`src/rtl/instr_fetch_ctrl_pkg.sv`:
```
// Shared sizes and state encoding for the instruction-memory fetch sequencer.
package instr_fetch_ctrl_pkg;

   localparam int unsigned ADDR_WIDTH = 8;
   localparam int unsigned BYTE_W     = 8;
   localparam int unsigned WR_WIN     = 4;
   localparam int unsigned RD_WIN     = 8;
   localparam int unsigned LOG_WR_WIN = 2;
   localparam int unsigned LOG_RD_WIN = 3;

   // One extra bit so bounds arithmetic on pointers cannot wrap.
   localparam int unsigned ADDR_EXT_W = ADDR_WIDTH + 1;
   localparam int unsigned RD_CNT_W   = LOG_RD_WIN + 1;
   localparam int unsigned MAX_PROG   = (2 ** ADDR_WIDTH) - 1;

   typedef enum logic [2:0] {
      StLoad  = 3'd0,
      StFlush = 3'd1,
      StRun   = 3'd2,
      StDone  = 3'd3,
      StErr   = 3'd4
   } state_e;

endpackage

```
`src/rtl/instr_fetch_ctrl_byte_packer.sv`:
```
// Packs loader bytes into write windows and issues full or final partial writes
// one cycle after the window closes; tracks the committed write pointer.
module instr_byte_packer
   import instr_fetch_ctrl_pkg::*;
(
   input  logic                       clk,
   input  logic                       rst,
   input  logic                       accept,
   input  logic                       ld_last,
   input  logic [BYTE_W-1:0]          ld_byte,
   output logic [LOG_WR_WIN-1:0]      pack_cnt,
   output logic [ADDR_WIDTH-1:0]      wr_ptr,
   output logic                       mem_we,
   output logic [LOG_WR_WIN-1:0]      mem_wr_shift_minusone,
   output logic [WR_WIN*BYTE_W-1:0]   mem_wr_data
);

   logic [WR_WIN-1:0][BYTE_W-1:0] pack_q, pack_d, win_data;
   logic [LOG_WR_WIN-1:0]         cnt_q;
   logic [ADDR_WIDTH-1:0]         wr_ptr_q;
   logic                          we_q;
   logic [LOG_WR_WIN-1:0]         sm1_q;
   logic [WR_WIN*BYTE_W-1:0]      data_q;
   logic                          win_close;

   assign win_close = accept && (ld_last || (cnt_q == LOG_WR_WIN'(WR_WIN - 1)));

   always_comb begin
      pack_d = pack_q;
      if (accept) begin
         pack_d[cnt_q] = ld_byte;
      end
      // Lanes beyond the bytes actually written are driven as zero.
      win_data = '0;
      for (int i = 0; i < WR_WIN; i++) begin
         if (i <= int'(cnt_q)) begin
            win_data[i] = pack_d[i];
         end
      end
   end

   always_ff @(posedge clk) begin
      if (rst) begin
         pack_q   <= '0;
         cnt_q    <= '0;
         wr_ptr_q <= '0;
         we_q     <= 1'b0;
         sm1_q    <= '0;
         data_q   <= '0;
      end else begin
         we_q <= win_close;
         if (accept) begin
            pack_q <= pack_d;
         end
         if (win_close) begin
            cnt_q    <= '0;
            sm1_q    <= cnt_q;
            data_q   <= win_data;
            wr_ptr_q <= wr_ptr_q + ADDR_WIDTH'(cnt_q) + ADDR_WIDTH'(1);
         end else if (accept) begin
            cnt_q <= cnt_q + LOG_WR_WIN'(1);
         end
      end
   end

   assign pack_cnt              = cnt_q;
   assign wr_ptr                = wr_ptr_q;
   assign mem_we                = we_q;
   assign mem_wr_shift_minusone = sm1_q;
   assign mem_wr_data           = data_q;

endmodule

```
`src/rtl/instr_fetch_ctrl.sv`:
```
// Instruction-memory sequencer: loads the program through the byte packer, then
// forwards bounds-checked decoder consume/jump requests to the memory read side.
module instr_fetch_ctrl
   import instr_fetch_ctrl_pkg::*;
(
   input  logic                       clk,
   input  logic                       rst,
   input  logic                       ld_vld,
   output logic                       ld_rdy,
   input  logic [BYTE_W-1:0]          ld_byte,
   input  logic                       ld_last,
   output logic                       mem_we,
   output logic [LOG_WR_WIN-1:0]      mem_wr_shift_minusone,
   output logic [WR_WIN*BYTE_W-1:0]   mem_wr_data,
   output logic                       mem_re,
   output logic                       mem_shift_vld,
   output logic [LOG_RD_WIN-1:0]      mem_rd_shift_minusone,
   output logic                       mem_jump_en,
   output logic [ADDR_WIDTH-1:0]      mem_jump_addr,
   output logic                       dec_win_vld,
   output logic [LOG_RD_WIN:0]        dec_avail,
   input  logic                       dec_consume_vld,
   input  logic [LOG_RD_WIN-1:0]      dec_consume_minusone,
   input  logic                       dec_jump_vld,
   input  logic [ADDR_WIDTH-1:0]      dec_jump_addr,
   output logic [ADDR_WIDTH-1:0]      prog_len,
   output logic                       done,
   output logic                       err
);

   state_e                  state_q, state_d;
   logic [ADDR_WIDTH-1:0]   rd_ptr_q, rd_ptr_d;
   logic [ADDR_WIDTH-1:0]   wr_ptr;
   logic [LOG_WR_WIN-1:0]   pack_cnt;
   logic [ADDR_EXT_W-1:0]   ld_total;
   logic                    ld_ovf, ld_accept;
   logic [ADDR_EXT_W-1:0]   remain, jump_end;
   logic [RD_CNT_W-1:0]     avail, cons_len;
   logic                    cons_bad, cons_fwd;

   // Bytes held (committed plus packed) if the offered byte were taken.
   assign ld_total  = {1'b0, wr_ptr} + ADDR_EXT_W'(pack_cnt) + ADDR_EXT_W'(1);
   assign ld_ovf    = ld_total > ADDR_EXT_W'(MAX_PROG);
   assign ld_accept = (state_q == StLoad) && ld_vld && !ld_ovf;

   instr_byte_packer u_packer (
      .clk                   (clk),
      .rst                   (rst),
      .accept                (ld_accept),
      .ld_last               (ld_last),
      .ld_byte               (ld_byte),
      .pack_cnt              (pack_cnt),
      .wr_ptr                (wr_ptr),
      .mem_we                (mem_we),
      .mem_wr_shift_minusone (mem_wr_shift_minusone),
      .mem_wr_data           (mem_wr_data)
   );

   assign remain   = {1'b0, wr_ptr} - {1'b0, rd_ptr_q};
   assign avail    = (remain > ADDR_EXT_W'(RD_WIN)) ? RD_CNT_W'(RD_WIN) : remain[RD_CNT_W-1:0];
   assign cons_len = {1'b0, dec_consume_minusone} + RD_CNT_W'(1);
   assign jump_end = {1'b0, dec_jump_addr} + ADDR_EXT_W'(cons_len);
   assign cons_bad = dec_jump_vld ? ((dec_jump_addr >= wr_ptr) || (jump_end > {1'b0, wr_ptr}))
                                  : (cons_len > avail);
   assign cons_fwd = dec_consume_vld && !cons_bad;
   assign rd_ptr_d = (dec_jump_vld ? dec_jump_addr : rd_ptr_q) + ADDR_WIDTH'(cons_len);

   always_ff @(posedge clk) begin
      if (rst) begin
         state_q  <= StLoad;
         rd_ptr_q <= '0;
      end else begin
         state_q <= state_d;
         if ((state_q == StRun) && cons_fwd) begin
            rd_ptr_q <= rd_ptr_d;
         end
      end
   end

   always_comb begin
      state_d = state_q;
      case (state_q)
         StLoad: begin
            if (ld_vld && ld_ovf) begin
               state_d = StErr;
            end else if (ld_accept && ld_last) begin
               state_d = StFlush;
            end
         end
         StFlush: state_d = StRun;
         StRun: begin
            if (dec_consume_vld) begin
               if (cons_bad) begin
                  state_d = StErr;
               end else if (rd_ptr_d == wr_ptr) begin
                  state_d = StDone;
               end
            end
         end
         StDone:  state_d = StDone;
         StErr:   state_d = StErr;
         default: state_d = StErr;
      endcase
   end

   always_comb begin
      ld_rdy                = 1'b0;
      mem_re                = 1'b0;
      dec_win_vld           = 1'b0;
      dec_avail             = '0;
      mem_shift_vld         = 1'b0;
      mem_rd_shift_minusone = '0;
      mem_jump_en           = 1'b0;
      mem_jump_addr         = '0;
      done                  = 1'b0;
      err                   = 1'b0;
      case (state_q)
         StLoad: ld_rdy = 1'b1;
         StRun: begin
            mem_re      = 1'b1;
            dec_win_vld = rd_ptr_q < wr_ptr;
            dec_avail   = avail;
            if (cons_fwd) begin
               mem_shift_vld         = 1'b1;
               mem_rd_shift_minusone = dec_consume_minusone;
               mem_jump_en           = dec_jump_vld;
               if (dec_jump_vld) begin
                  mem_jump_addr = dec_jump_addr;
               end
            end
         end
         StDone:  done = 1'b1;
         StErr:   err  = 1'b1;
         default: ;
      endcase
   end

   assign prog_len = wr_ptr;

endmodule

```
`config.mk`:
```
export PLATFORM = asap7
export DESIGN_NAME = instr_fetch_ctrl
export DESIGN_NICKNAME = d
export VERILOG_FILES = /design/src/rtl/instr_fetch_ctrl_pkg.sv /design/src/rtl/instr_fetch_ctrl_byte_packer.sv /design/src/rtl/instr_fetch_ctrl.sv
export SDC_FILE = /design/constraint.sdc
export NUM_CORES = 1
export LEC_CHECK = 0
export BUFFER_PORTS_ARGS = -buffer_cell BUFx3_ASAP7_75t_R
export CAP_MARGIN = 40
export CORE_UTILIZATION = 50
export CORNER = TC
export CTS_CLUSTER_DIAMETER = 25
export DETAILED_ROUTE_END_ITERATION = 8
export HOLD_SLACK_MARGIN = 10.0
export PLACE_DENSITY = 0.76
export RECOVER_POWER = 50
export SETUP_SLACK_MARGIN = 10.0
export SLEW_MARGIN = 20
export SYNTH_ARGS = -nofsm -noshare
export SYNTH_HDL_FRONTEND = slang
export SYNTH_SLANG_ARGS = --single-unit
```
`constraint.sdc`:
```
# times in ps, capacitances in fF
create_clock -name clk -period 1093 [get_ports clk]
set_clock_uncertainty 10 [all_clocks]
set_input_delay 327.9 -clock clk [delete_from_list [all_inputs] [get_ports clk]]
set_output_delay 327.9 -clock clk [all_outputs]
set_load 3 [all_outputs]
```
* Word-level counts from Yosys, hierarchy flattened *
Index checks and enable logic that the tools add are counted.

storage, ports and cells
  word-level logic and storage cells = 86
  output and inout bits = 65
  bits in registers = 88
  input port bits = 25

operators by class
  equal/unequal tests = 9
  reductions and logical operators = 15
  mux-type cells = 31
  $lt $le $gt $ge = 11
  add/subtract/negate cells = 9

operator list
  operator                                                                number
  8-bit 2-to-1 mux                                                        8
  32-bit bitwise mux                                                      1
  32-bit 2-to-1 mux                                                       1
  3-bit 2-to-1 mux                                                        7
  8-bit demux with 2-bit select                                           1
  3-bit one-hot mux with 4 select lines                                   1
  1-bit 2-to-1 mux                                                        10
  8-bit by 2-bit adder with 9-bit output                                  1
  8-bit by 4-bit adder with 9-bit output                                  1
  9-bit by 1-bit adder with 9-bit output (second input constant)          1
  9-bit by 4-bit > comparator with 1-bit output (second input constant)   1
  9-bit by 8-bit > comparator with 1-bit output                           1
  9-bit by 8-bit > comparator with 1-bit output (second input constant)   1
  8-bit by 8-bit subtractor with 9-bit output                             1
  8-bit by 1-bit adder with 8-bit output (second input constant)          1
  8-bit by 2-bit adder with 8-bit output                                  1
  8-bit by 4-bit adder with 8-bit output                                  1
  8-bit equality test                                                     1
  8-bit greater-or-equal comparator                                       1
  1-bit logical AND                                                       8
  8-bit < comparator                                                      1
  4-bit 2-to-1 mux                                                        2
  3-bit by 2-bit equality test with 1-bit output (second input constant)  2
  3-bit by 1-bit adder with 4-bit output (second input constant)          1
  17 further kinds                                                        20

* Logic depth before layout (Yosys ltp) *
Gate-level depths: netlist (run 1).

  depth after elaboration = 9
  depth in mapped cells = 17
  depth with buffers taken out = 15

* By module *
Synthesis (run 1) repeated with hierarchy kept, for this count alone.

unflattened totals
  cell total of the unflattened synthesis = 600
  area total of the unflattened synthesis = 73.906 µm²

modules (own cells, without submodules)
  module             cells an instance  seq. area each (µm²)  area each (µm²)  times used
  instr_byte_packer  304                20.120                40.926           1
  instr_fetch_ctrl   296                3.208                 32.980           1

* Least setup slack after synthesis (run 1) *
No wires, ideal clock.

  path type = input to output
  start = in dec_consume_minusone[0]
  end = out mem_shift_vld
  data arrival time = 765.4 ps
  stages = 13
  required time = 755.1 ps
  setup slack = -10.3 ps
  buffers on the path = 1
  cells stage by stage = BUFx6f > XNOR2x2 > FAx1 > AND5x1 > NOR3x1 > AOI21x1 > AND2x2 > FAx1 > AO221x2 > AOI22x1 > OAI21x1 > NAND2x1 > INVx1

between the ends
  longest elaborated chain between the ends = 9
  elaborated cells on any way between the ends = 10
  those cells by class = add/sub: 2; order compare: 2; mux: 3; reduce/logical: 3

RTL lines
  element                                        RTL line                 RTL
  start, declared                                instr_fetch_ctrl.sv:23   input logic [LOG_RD_WIN-1:0] dec_consume_minusone,
  3-bit by 1-bit adder with 4-bit output (*)     instr_fetch_ctrl.sv:61   assign cons_len = {1'b0, dec_consume_minusone} + RD_CNT_W'(1);
  8-bit by 4-bit adder with 9-bit output         instr_fetch_ctrl.sv:62   assign jump_end = {1'b0, dec_jump_addr} + ADDR_EXT_W'(cons_len);
  9-bit by 8-bit > comparator with 1-bit output  instr_fetch_ctrl.sv:63   assign cons_bad = dec_jump_vld ? ((dec_jump_addr >= wr_ptr) || (jump_end > {1'b0, wr_ptr}))
  1-bit logical OR                               instr_fetch_ctrl.sv:63
  1-bit 2-to-1 mux (*)                           instr_fetch_ctrl.sv:63
  1-bit zero test (*)                            instr_fetch_ctrl.sv:65   assign cons_fwd = dec_consume_vld && !cons_bad;
  1-bit logical AND (*)                          instr_fetch_ctrl.sv:65
  1-bit 2-to-1 mux (*)                           instr_fetch_ctrl.sv:123  if (cons_fwd) begin
  1-bit 2-to-1 mux (*)                           instr_fetch_ctrl.sv:117  case (state_q)
  end, declared                                  instr_fetch_ctrl.sv:16   output logic mem_shift_vld,

Every way passes the cells marked *; elsewhere a longest branch is shown, timed or not.

* Worst setup path in the final report (run 1) *
  start = in dec_consume_minusone[0]
  end = out mem_jump_addr[2]

between the ends
  longest elaborated chain between the ends = 9
  elaborated cells on any way between the ends = 10
  those cells by class = add/sub: 2; order compare: 2; mux: 3; reduce/logical: 3

RTL lines
  element                                        RTL line                 RTL
  3-bit by 1-bit adder with 4-bit output (*)     instr_fetch_ctrl.sv:61
  8-bit by 4-bit adder with 9-bit output         instr_fetch_ctrl.sv:62
  9-bit by 8-bit > comparator with 1-bit output  instr_fetch_ctrl.sv:63
  1-bit logical OR                               instr_fetch_ctrl.sv:63
  1-bit 2-to-1 mux (*)                           instr_fetch_ctrl.sv:63
  1-bit zero test (*)                            instr_fetch_ctrl.sv:65
  1-bit logical AND (*)                          instr_fetch_ctrl.sv:65
  8-bit 2-to-1 mux (*)                           instr_fetch_ctrl.sv:123
  8-bit 2-to-1 mux (*)                           instr_fetch_ctrl.sv:117
  end, declared                                  instr_fetch_ctrl.sv:19   output logic [ADDR_WIDTH-1:0] mem_jump_addr,

Marks and branches as above.

==> results of run 1 <==
-- cells by family (layout without fill, tap and decap cells) --
group,after synthesis,count (layout)
AND/OR/NAND/NOR,193,193
XOR/XNOR,30,30
adder cells (fa/ha/maj),15,15
buffers and inverters,119,203
AO/OA/AOI/OAI,155,155
flip-flops,80,80
-- layout make-up --
| type | count | share of cell area |
|---|---|---|
| well taps | 88 | 0.0300 |
| multi-input cells | 393 | 0.519 |
| flip-flops and latches | 80 | 0.272 |
| repair buffers | 109 | 0.112 |
| clock inverters | 4 | 0.00715 |
| inverters | 79 | 0.0416 |
| clock buffers | 11 | 0.0182 |
-- per-layer routing --
layer,track usage,up-vias,share of wire
M4,0.0287,50,0.095
M3,0.222,307,0.53
M1,-,2144,-
M7,0,-,0
M5,0.0280,0,0.028
M6,0,0,0
M2,0.203,2974,0.34
-- sequential cells by signal, summed over array words and instances (netlist names) --
signal,flops
u_packer.mem_wr_data,32
u_packer.pack_q,24
rd_ptr_q,8
u_packer.wr_ptr,8
state_q,3
u_packer.mem_wr_shift_minusone,2
u_packer.pack_cnt,2
u_packer.mem_we,1
-- synth_stat cells --
| cell | number |
|---|---|
| AND5x1 | 1 |
| AND4x1 | 6 |
| AOI221x1 | 2 |
| XOR2x2 | 13 |
| INVx2 | 5 |
| OR3x1 | 14 |
| AND4x2 | 1 |
| AND2x2 | 39 |
| NOR2x1 | 54 |
| OA31x2 | 2 |
| MAJx2 | 6 |
| OA211x2 | 21 |
| BUFx6f | 5 |
| OA21x2 | 6 |
| OR4x1 | 5 |
| XNOR2x2 | 17 |
| OA22x2 | 2 |
| OAI21x1 | 11 |
| AO21x1 | 44 |
| AO222x2 | 1 |
| OAI22x1 | 16 |
| AO32x1 | 8 |
| AOI22x1 | 5 |
| OA222x2 | 2 |
| NAND3x1 | 2 |
| NOR3x1 | 2 |
| AOI21x1 | 10 |
| AO211x2 | 2 |
| FAx1 | 9 |
| AND3x1 | 32 |
| AO221x2 | 1 |
| AOI211x1 | 15 |
| AO221x1 | 4 |
| OR2x2 | 9 |
| DFFHQNx1 | 80 |
| INVx1 | 74 |
| AO22x1 | 3 |
| BUFx2 | 31 |
| BUFx3 | 4 |
| NAND2x1 | 28 |
-- metrics by stage --
stage	hold WS (ps)	instance area [sq um]	worst slack [ps]	util	TNS (ps)
floorplan	40.8	74.6	6.32	-	0
global placement	42.1	82.4	-3.80	0.571	-15.0
detailed placement	42.5	82.4	-17.2	0.571	-179
CTS	42.4	85.6	11.5	0.593	0
global route	42.8	85.6	1.80	0.593	0
finish	42.3	85.6	11.8	0.593	0
-- timing repair --
action,CTS,global route
hold buffers,0,0
resized for setup,8,4
setup buffers,5,2
pin swaps,11,10
endpoints found under the setup margin,13,12
-- layout by cell type, fill, tap and decap left out, types with 14 or more instances in the layout --
master,count
DFFHQNx1,80
INVx1,72
BUFx3,64
NOR2x1,54
AO21x1,44
AND2x2,39
BUFx2,37
AND3x1,30
NAND2x1,27
OA211x2,21
XNOR2x2,17
OAI22x1,16
AOI211x1,15
OR3x1,14
-- worst paths after layout --
| path | start | to | cells past startpoint |
|---|---|---|---|
| hold / removal | u_packer.mem_wr_data[17] | u_packer.mem_wr_data[17] | 1 |
| setup / recovery | dec_consume_minusone[0] | mem_jump_addr[2] | 15 |
| hold reg to reg | u_packer.mem_wr_data[17] | u_packer.mem_wr_data[17] | 1 |
| setup reg to reg | u_packer.wr_ptr[2] | rd_ptr_q[3] | 15 |
-- report_power, final --
part / internal, uW / switching [uW]
Sequential: 109 / 10.5
Clock: 30.0 / 32.0
Combinational: 83.5 / 101
-- worst max-delay path: stages --
cell,delay [ps]
BUFx12f,13
XNOR2x2,38
FAx1,23
BUFx3,28
BUFx6f,19
FAx1,39
BUFx3,25
AO221x1,31
OA21x2,25
MAJx2,27
AO211x2,26
AOI22x1,24
NOR2x1,40
AND2x2,33
BUFx3,21
==> metrics.txt, run 1 <==
number of cells in the design after placement=740; mean routed wirelength per cell=2.09 um; Ys Warns=1; Crit Path Category=input pin to output port; M3 wire len=between 800 and 900 um; first-pass GRT wire length=2550 um; routed wl M4=approximately 150 um; die area=201 sq um; antenna-violating nets left=0; Slew Viols, Final=0; final worst-path cycle share=0.989; Synth Instances=592; htree depth=3; DRC Markers=0; Worst Path Arrival=743 ps; run status=finished, final reports clean; complex-gate fraction of the synthesized area=0.259; Iter 0 DRT Violations=199; leading area contributor after synthesis=DFFHQNx1; Initial Util=0.515; deepest clock path buffer count=2; largest family of logic cells by synthesized area=compound AO/OA/AOI/OAI gates; Root Driver=BUFx4; fin crit period=1081 ps; area of the multi-input gates=~44 sq um; nets=706; Area growth, synth to finish=15.3%; routability cong.=just under 0.6; wire length on M2=548 um; Netlist Area Pre-Place=74.3 sq um; Max Cap Viol=0; adder-cell share of the synthesized area=0.0353; RSZ-0062 raised after global routing=yes; post-synthesis register bit count=80; VDD IR max=1.12 mV; Finished Layout Cells=between 700 and 800; clock latency on the worst-skew pair=64 ps; ratio of cells with drive above 1 in the final layout=0.380; Routed WL=1600 um; CP max FO=9; Avg Inst Size Synth=0.125 sq um; Critical Path Sink Type=output port; area of the core=144 sq um; CTS Buf Count=9; Die Y=14.2 um; vias in the first global route=5329; Port Buffers=89; fillcell total=around 800; simple-gate share of the synthesized area=0.234; final hold vios=0; clock transition at the registers of the reported paths=around 26 ps; Slew @ Worst Pin=227 ps; largest cells by area after synthesis=DFFHQNx1, NOR2x1, AO21x1, AND2x2, INVx1; Worst Path Required=755 ps; die width=14.2 um; via count=5475; reg2reg setup slack=484 ps; syn nets=626; Leak Pwr=around 0.081 uW; ANT cells=0; DP HPWL=1250 um; io pins=90; top cell type's share of synthesized area=0.314; XOR/XNOR Fraction of Synth Area=0.0648; Sink Count=80; CTS tree=built; Relative slew margins=0.290; largest net degree at the start of global routing=42; total track usage=0.0998; GRT Residual Overflow=0; Pre-antenna DRT Iters=4; Seq/Total Area, Yosys=0.314; Yosys cell types=40; FF+latch area=~23 sq um; site row count=44; # setup viols final=0; PD cells=4270 nW/um^2; startpoint types=input pin; vias per std cell=7.17; Max Clk Rate=0.925 GHz; Worst Hold Class=flip-flop to flip-flop; Power Total=approximately 370 uW
Note: power is estimated with default switching activity, not from simulation.
==> run 2: changes to the inputs <==
==> constraint.sdc (replaced) <==
# times in ps, capacitances in fF
create_clock -name clk -period 1093 [get_ports clk]
set_clock_uncertainty 10 [all_clocks]
set_input_delay 163.95 -clock clk [delete_from_list [all_inputs] [get_ports clk]]
set_output_delay 163.95 -clock clk [all_outputs]
set_load 3 [all_outputs]
==> run 2 against run 1 <==
Compared with the run above:
- sequential power is essentially flat
- critical path type unchanged
- cell area shrank 3.4%
- routed wire length shrank 1.0%
- combinational power shrank 4%
- non-clock buffer count shrank 20
- clock power grew 4.8%
- total power shrank 1.4%
- highest routed layer unchanged
- via count shrank 0.35%
- critical path depth shrank 1
- setup slack gained 210 ps
- hold slack is essentially flat
- global-route usage shrank 0.24 points
==> metrics.txt, run 2 (same netlist as run 1, synthesis figures left out) <==
run status=finished, final reports clean; Leak Pwr=0.0768 uW (-5.5%); Relative slew margins=0.230 (-0.0598); Internal Power=220 uW (-1.1%); antenna-violating nets left=0 (unchanged); Area after DPL=81.3 sq um (-1.4%); clock transition at the registers of the reported paths=26 ps (about the same); final worst-path cycle share=0.797 (-0.192); setup TNS=0 ps (unchanged); ANT cells=0 (unchanged); max reg flops=32 (unchanged); deepest clock path buffer count=2 (unchanged); r2r endpoint=rd_ptr_q[1]; Power Total=361 uW (-1.4%); CTS tree=built; # hold bufs at CTS=0 (unchanged); GRT Residual Overflow=0 (unchanged); sequential power share=0.332 (+0.005); CTS Buf Count=9 (unchanged); Finished Layout Cells=745 (-2.5%); Port Buffers=89 (unchanged); vias in the first global route=5200 (-2.4%); Die Y=14.2 um (unchanged); number of cells in the design after placement=729 (-1.5%); Crit Path Category=input pin to output port; switching share of power=0.390 (-0.00160); # setup viols final=0 (unchanged); startpoint types=input pin; largest net degree at the start of global routing=42 (unchanged); CP max FO=12 (+3); Root Driver=BUFx4; Logic pwr share=0.488 (-0.016); Slew @ Worst Pin=246 ps (+19.1 ps); Slew Viols, Final=0 (unchanged); Crit. Startpoint=dec_consume_minusone[0]; Iter 0 DRT Violations=136 (-32%); FF-to-FF path depth=14 (-1); reg2reg setup slack=444 ps (-40 ps); nets=686 (-2.8%); Routed WL=1580 um (-1.0%); Pre-antenna DRT Iters=4 (unchanged); Core Util, Final=0.573 (-0.0201); most common cell after layout, fill and taps aside=DFFHQNx1; Area growth, synth to finish=11.4%; Max Clk Rate=1.15 GHz (+24%); most frequent cells in the layout=DFFHQNx1, INVx1, NOR2x1, BUFx3; Initial Util=0.515 (unchanged); fillcell total=771 (-3.5%); Resized Gates After CTS=0 (-8); final hold vios=0 (unchanged); total track usage=0.0974 (-0.00236); DP HPWL=1250 um (-0.32%); via count=5456 (-0.35%); die width=14.2 um (unchanged); area of the core=144 sq um (unchanged); first-pass GRT wire length=2500 um (-1.7%); Max Cap Viol=0 (unchanged); fin crit period=871 ps (-210 ps); htree depth=3 (unchanged); mean routed wirelength per cell=2.12 um (+1.5%); clock share of power=0.180 (+0.010); r2r startpoint=u_packer.wr_ptr[2]; site row count=44 (unchanged); VDD IR max=1.14 mV (+1.9%); Critical Path Sink Type=output port; die area=201 sq um (unchanged); Worst Hold Class=flip-flop to flip-flop; vias per std cell=7.32 (+2.2%); Final Cell Area=82.7 sq um (-3.4%); Worst Path Arrival=697 ps (-46 ps); io pins=90 (unchanged); ratio of cells with drive above 1 in the final layout=0.347 (-0.0331); Net Switching=141 uW (-1.8%); routability cong.=0.617 (+5.2%); Worst Path Required=919 ps (+164 ps); Sink Count=80 (unchanged); RSZ-0062 raised after global routing=no; postcts setup bufs=0 (-5); PD cells=4360 nW/um^2 (+2.1%); DRC Markers=0 (unchanged); clock latency on the worst-skew pair=64 ps (about the same); crit path capture=mem_shift_vld
==> run 2: cell count changes in the layout (fill, tap and decap cells not counted), moves of 2 or more <==
cell	change
AND3x1	+2
BUFx2	+7
BUFx3	-19
BUFx6f	-6
INVx1	+6
INVx2	-6
==> run 2: layout make-up <==
type	instances	area, sq um	share of cell area
clock inverter	4	0.365	0.00441
sequential	80	23.3	0.282
timing repair buffer	89	7.14	0.0864
inverter	79	3.47	0.0420
multi-input combinational	393	44.1	0.533
tap	88	2.57	0.0310
clock buffer	12	1.76	0.0213
==> run 2: metal layers <==
metal / wire [um] / part of all wire / GRT usage
M2: 540 / 0.34 / 0.205
M3: 819 / 0.52 / 0.212
M4: 169 / 0.11 / 0.0273
M5: 49 / 0.031 / 0.0264
M6: 0 / 0 / 0
M7: 0 / 0 / 0
==> run 2: power by group through the flow <==
stage               logic (uW)  registers, uW  clock network, uW
finish                     176            120               65.0
global route               183            121               67.9
CTS                        178            120               65.2
detailed placement         177            124                  0
global placement           175            123                  0
floorplan                  159            119                  0
==> run 2: worst min path at each step <==
stage / start / to / cells past startpoint
final: u_packer.mem_wr_data[20] / u_packer.mem_wr_data[20] / 1
after global routing: u_packer.mem_wr_data[20] / u_packer.mem_wr_data[20] / 1
after CTS: u_packer.mem_wr_data[20] / u_packer.mem_wr_data[20] / 1
after detailed placement: u_packer.mem_wr_data[8] / u_packer.mem_wr_data[8] / 1
after global placement: u_packer.mem_wr_data[13] / u_packer.mem_wr_data[13] / 1
after floorplan: u_packer.mem_wr_data[19] / u_packer.mem_wr_data[19] / 1
==> run 2: critical path, stage by stage <==
cell	delay (ps)
BUFx3	24
XNOR2x2	47
FAx1	60
AND5x1	59
NOR3x1	27
AOI21x1	27
AND2x2	30
FAx1	38
AO221x2	42
AOI22x1	29
OAI21x1	46
NAND2x1	55
INVx1	18
BUFx3	25
==> run 2: metrics by stage <==
stage | hold slack [ps] | worst slack, ps
global route | 43.7 | 202
global placement | 42.1 | 242
detailed placement | 42.3 | 226
finish | 42.3 | 222
floorplan | 40.8 | 318
CTS | 42.2 | 224
==> run 3: changes to the inputs <==
--- a/config.mk
+++ b/config.mk
@@ -12,7 +12,7 @@
 export CTS_CLUSTER_DIAMETER = 25
 export DETAILED_ROUTE_END_ITERATION = 8
 export HOLD_SLACK_MARGIN = 10.0
-export PLACE_DENSITY = 0.76
+export PLACE_DENSITY = 0.73
 export RECOVER_POWER = 50
 export SETUP_SLACK_MARGIN = 10.0
 export SLEW_MARGIN = 20
==> constraint.sdc (replaced) <==
# times in ps, capacitances in fF
create_clock -name clk -period 900 [get_ports clk]
set_clock_uncertainty 10 [all_clocks]
set_input_delay 135 -clock clk [delete_from_list [all_inputs] [get_ports clk]]
set_output_delay 135 -clock clk [all_outputs]
set_load 3 [all_outputs]
==> run 3 against run 2 <==
Compared with the run above:
- routed wire length decreased by 1.1%
- critical endpoint unchanged
- global-route usage is essentially flat
- hold slack worse by 0.22 ps
- register-to-register slack worse by 200 ps
- via count fell by 0.92%
- sequential cell count unchanged
- clock power increased by 23%
- critical path depth increased by 1
- setup slack worse by 160 ps
- core utilization increased by 0.20 points
- total power up 22%
==> metrics.txt, run 3 (same netlist as run 1, synthesis figures left out) <==
Cell Chain, Critical Path=INVx1, OA211x2, OAI21x1, NAND3x1, MAJx2, MAJx2, FAx1, NAND2x1, NOR3x1, OA211x2, AO21x1, OAI21x1, NAND2x1, INVx1, BUFx3; Core Util, Final=0.575 (+0.00202); area of the multi-input gates=44.1 sq um (unchanged); io pins=90 (unchanged); CTS Buf Count=9 (unchanged); Worst Path Required=755 ps (-164 ps); Area growth, synth to finish=11.8%; Critical-path top delay cell=DFFHQNx1; die area=201 sq um (unchanged); # setup viols final=0 (unchanged); Net Switching=165 uW (+18%); sequential power share=0.330 (-0.002); htree depth=3 (unchanged); cell family with most CP delay=compound AO/OA/AOI/OAI gates; CP max FO=12 (unchanged); Pre-antenna DRT Iters=4 (unchanged); DP HPWL=1220 um (-2.4%); Worst Path Arrival=693 ps (-4 ps); Area after DPL=81.3 sq um (unchanged); RSZ-0062 raised after global routing=no; Slew @ Worst Pin=165 ps (-81.6 ps); Internal Power=273 uW (+24%); r2r startpoint=u_packer.wr_ptr[2]; FF+latch area=23.3 sq um (unchanged); GRT Residual Overflow=0 (unchanged); setup TNS=0 ps (unchanged); Sink Count=80 (unchanged); Port Buffers=89 (unchanged); Routed WL=1560 um (-1.1%); Crit Path Category=flip-flop to output port; nets=688 (+0.29%); Relative slew margins=0.485 (+0.255); largest net degree at the start of global routing=42 (unchanged); first-pass GRT wire length=2500 um (-0.28%); clock share of power=0.182 (+0.002); Max Cap Viol=0 (unchanged); Leak Pwr=0.0773 uW (+0.63%); CTS tree=built; DRC Markers=0 (unchanged); startpoint types=flip-flop; ANT cells=0 (unchanged); ratio of cells with drive above 1 in the final layout=0.348 (+0.000992); max reg flops=32 (unchanged); via count=5406 (-0.92%); run status=finished, final reports clean; site row count=44 (unchanged); most frequent cells in the layout=DFFHQNx1, INVx1, NOR2x1, BUFx3, BUFx2; # hold bufs at CTS=0 (unchanged); CP bufs+invs=3 (unchanged); Power Total=438 uW (+22%); final worst-path cycle share=0.931; Max Clk Rate=roughly 1.2 GHz; PD cells=5280 nW/um^2 (+21%); final hold vios=0 (unchanged); antenna-violating nets left=0 (unchanged); reg2reg setup slack=247 ps (-197 ps); routability cong.=0.545 (-12%); Iter 0 DRT Violations=112 (-18%); Resized Gates After CTS=0 (unchanged); Final Cell Area=83.0 sq um (+0.35%); VDD IR max=1.32 mV (+16%); Slew Viols, Final=0 (unchanged); area of the core=144 sq um (unchanged); Hold Startpoint=u_packer.mem_wr_data[21]; worst hold slack=42.0 ps (-0.220 ps); vias in the first global route=5187 (-0.25%); Critical Path Sink Type=output port; clock latency on the worst-skew pair=63 ps (about the same); clock transition at the registers of the reported paths=24 ps (-3 ps); Die Y=14.2 um (unchanged); most common cell after layout, fill and taps aside=DFFHQNx1; Initial Util=0.515 (unchanged); total track usage=0.0971 (-0.000309); mean routed wirelength per cell=2.09 um (-1.3%); r2r endpoint=rd_ptr_q[2]; Logic pwr share=0.488 (about the same); Min-Delay Path Depth=1 (unchanged); switching share of power=0.378 (-0.0122); Hold EP=u_packer.mem_wr_data[21]; Root Driver=BUFx4; postcts setup bufs=0 (unchanged); crit-path max cell delay=96 ps (+36 ps); fin crit period=838 ps; FF-to-FF path depth=14 (unchanged); deepest clock path buffer count=2 (unchanged); vias per std cell=7.25 (-1.0%); Worst Hold Class=flip-flop to flip-flop; die width=14.2 um (unchanged); fillcell total=774 (+0.39%)
==> run 3: cell count changes in the layout (fill, tap and decap cells not counted) <==
cell	delta
INVx6	-1
INVx5	-1
BUFx3	+1
BUFx2	+1
BUFx6f	+2
BUFx10	+1
INVx3	-2
==> run 3: worst max path at each step <==
stage | endpoint | depth (start not counted) | from
detailed placement | mem_shift_vld | 14 | dec_consume_minusone[0]
finish | mem_shift_vld | 15 | u_packer.wr_ptr[2]
global route | mem_shift_vld | 15 | u_packer.wr_ptr[2]
floorplan | mem_shift_vld | 13 | dec_consume_minusone[0]
CTS | mem_shift_vld | 15 | u_packer.wr_ptr[2]
global placement | mem_shift_vld | 14 | dec_consume_minusone[0]
==> run 3: area by class of cell <==
| class | instances | share of cell area |
|---|---|---|
| Multi-Input combinational cell | 393 | 0.531 |
| Sequential cell | 80 | 0.281 |
| Timing Repair Buffer | 91 | 0.0898 |
| Inverter | 79 | 0.0418 |
| Tap cell | 88 | 0.0309 |
| Clock buffer | 15 | 0.0255 |
==> run 3: power by group through the flow <==
stage / sequential [uW] / combinational (uW) / clock, uW
global placement: 150 / 213 / 0
finish: 145 / 214 / 79.7
floorplan: 144 / 194 / 0
detailed placement: 150 / 215 / 0
global route: 146 / 224 / 83.4
CTS: 145 / 215 / 80.0
==> run 3: per-layer routing <==
metal,GRT usage,routed length (um)
M7,0,0
M6,0,0
M2,0.204,551
M3,0.207,797
M5,0.0295,42
M4,0.0291,169
==> run 3: metrics by stage <==
stage / cells / setup slack [ps]
floorplan: 592 / 182
global placement: 729 / 103
detailed placement: 729 / 88.8
CTS: 744 / 88.1
global route: 746 / 30.2
finish: 746 / 61.9
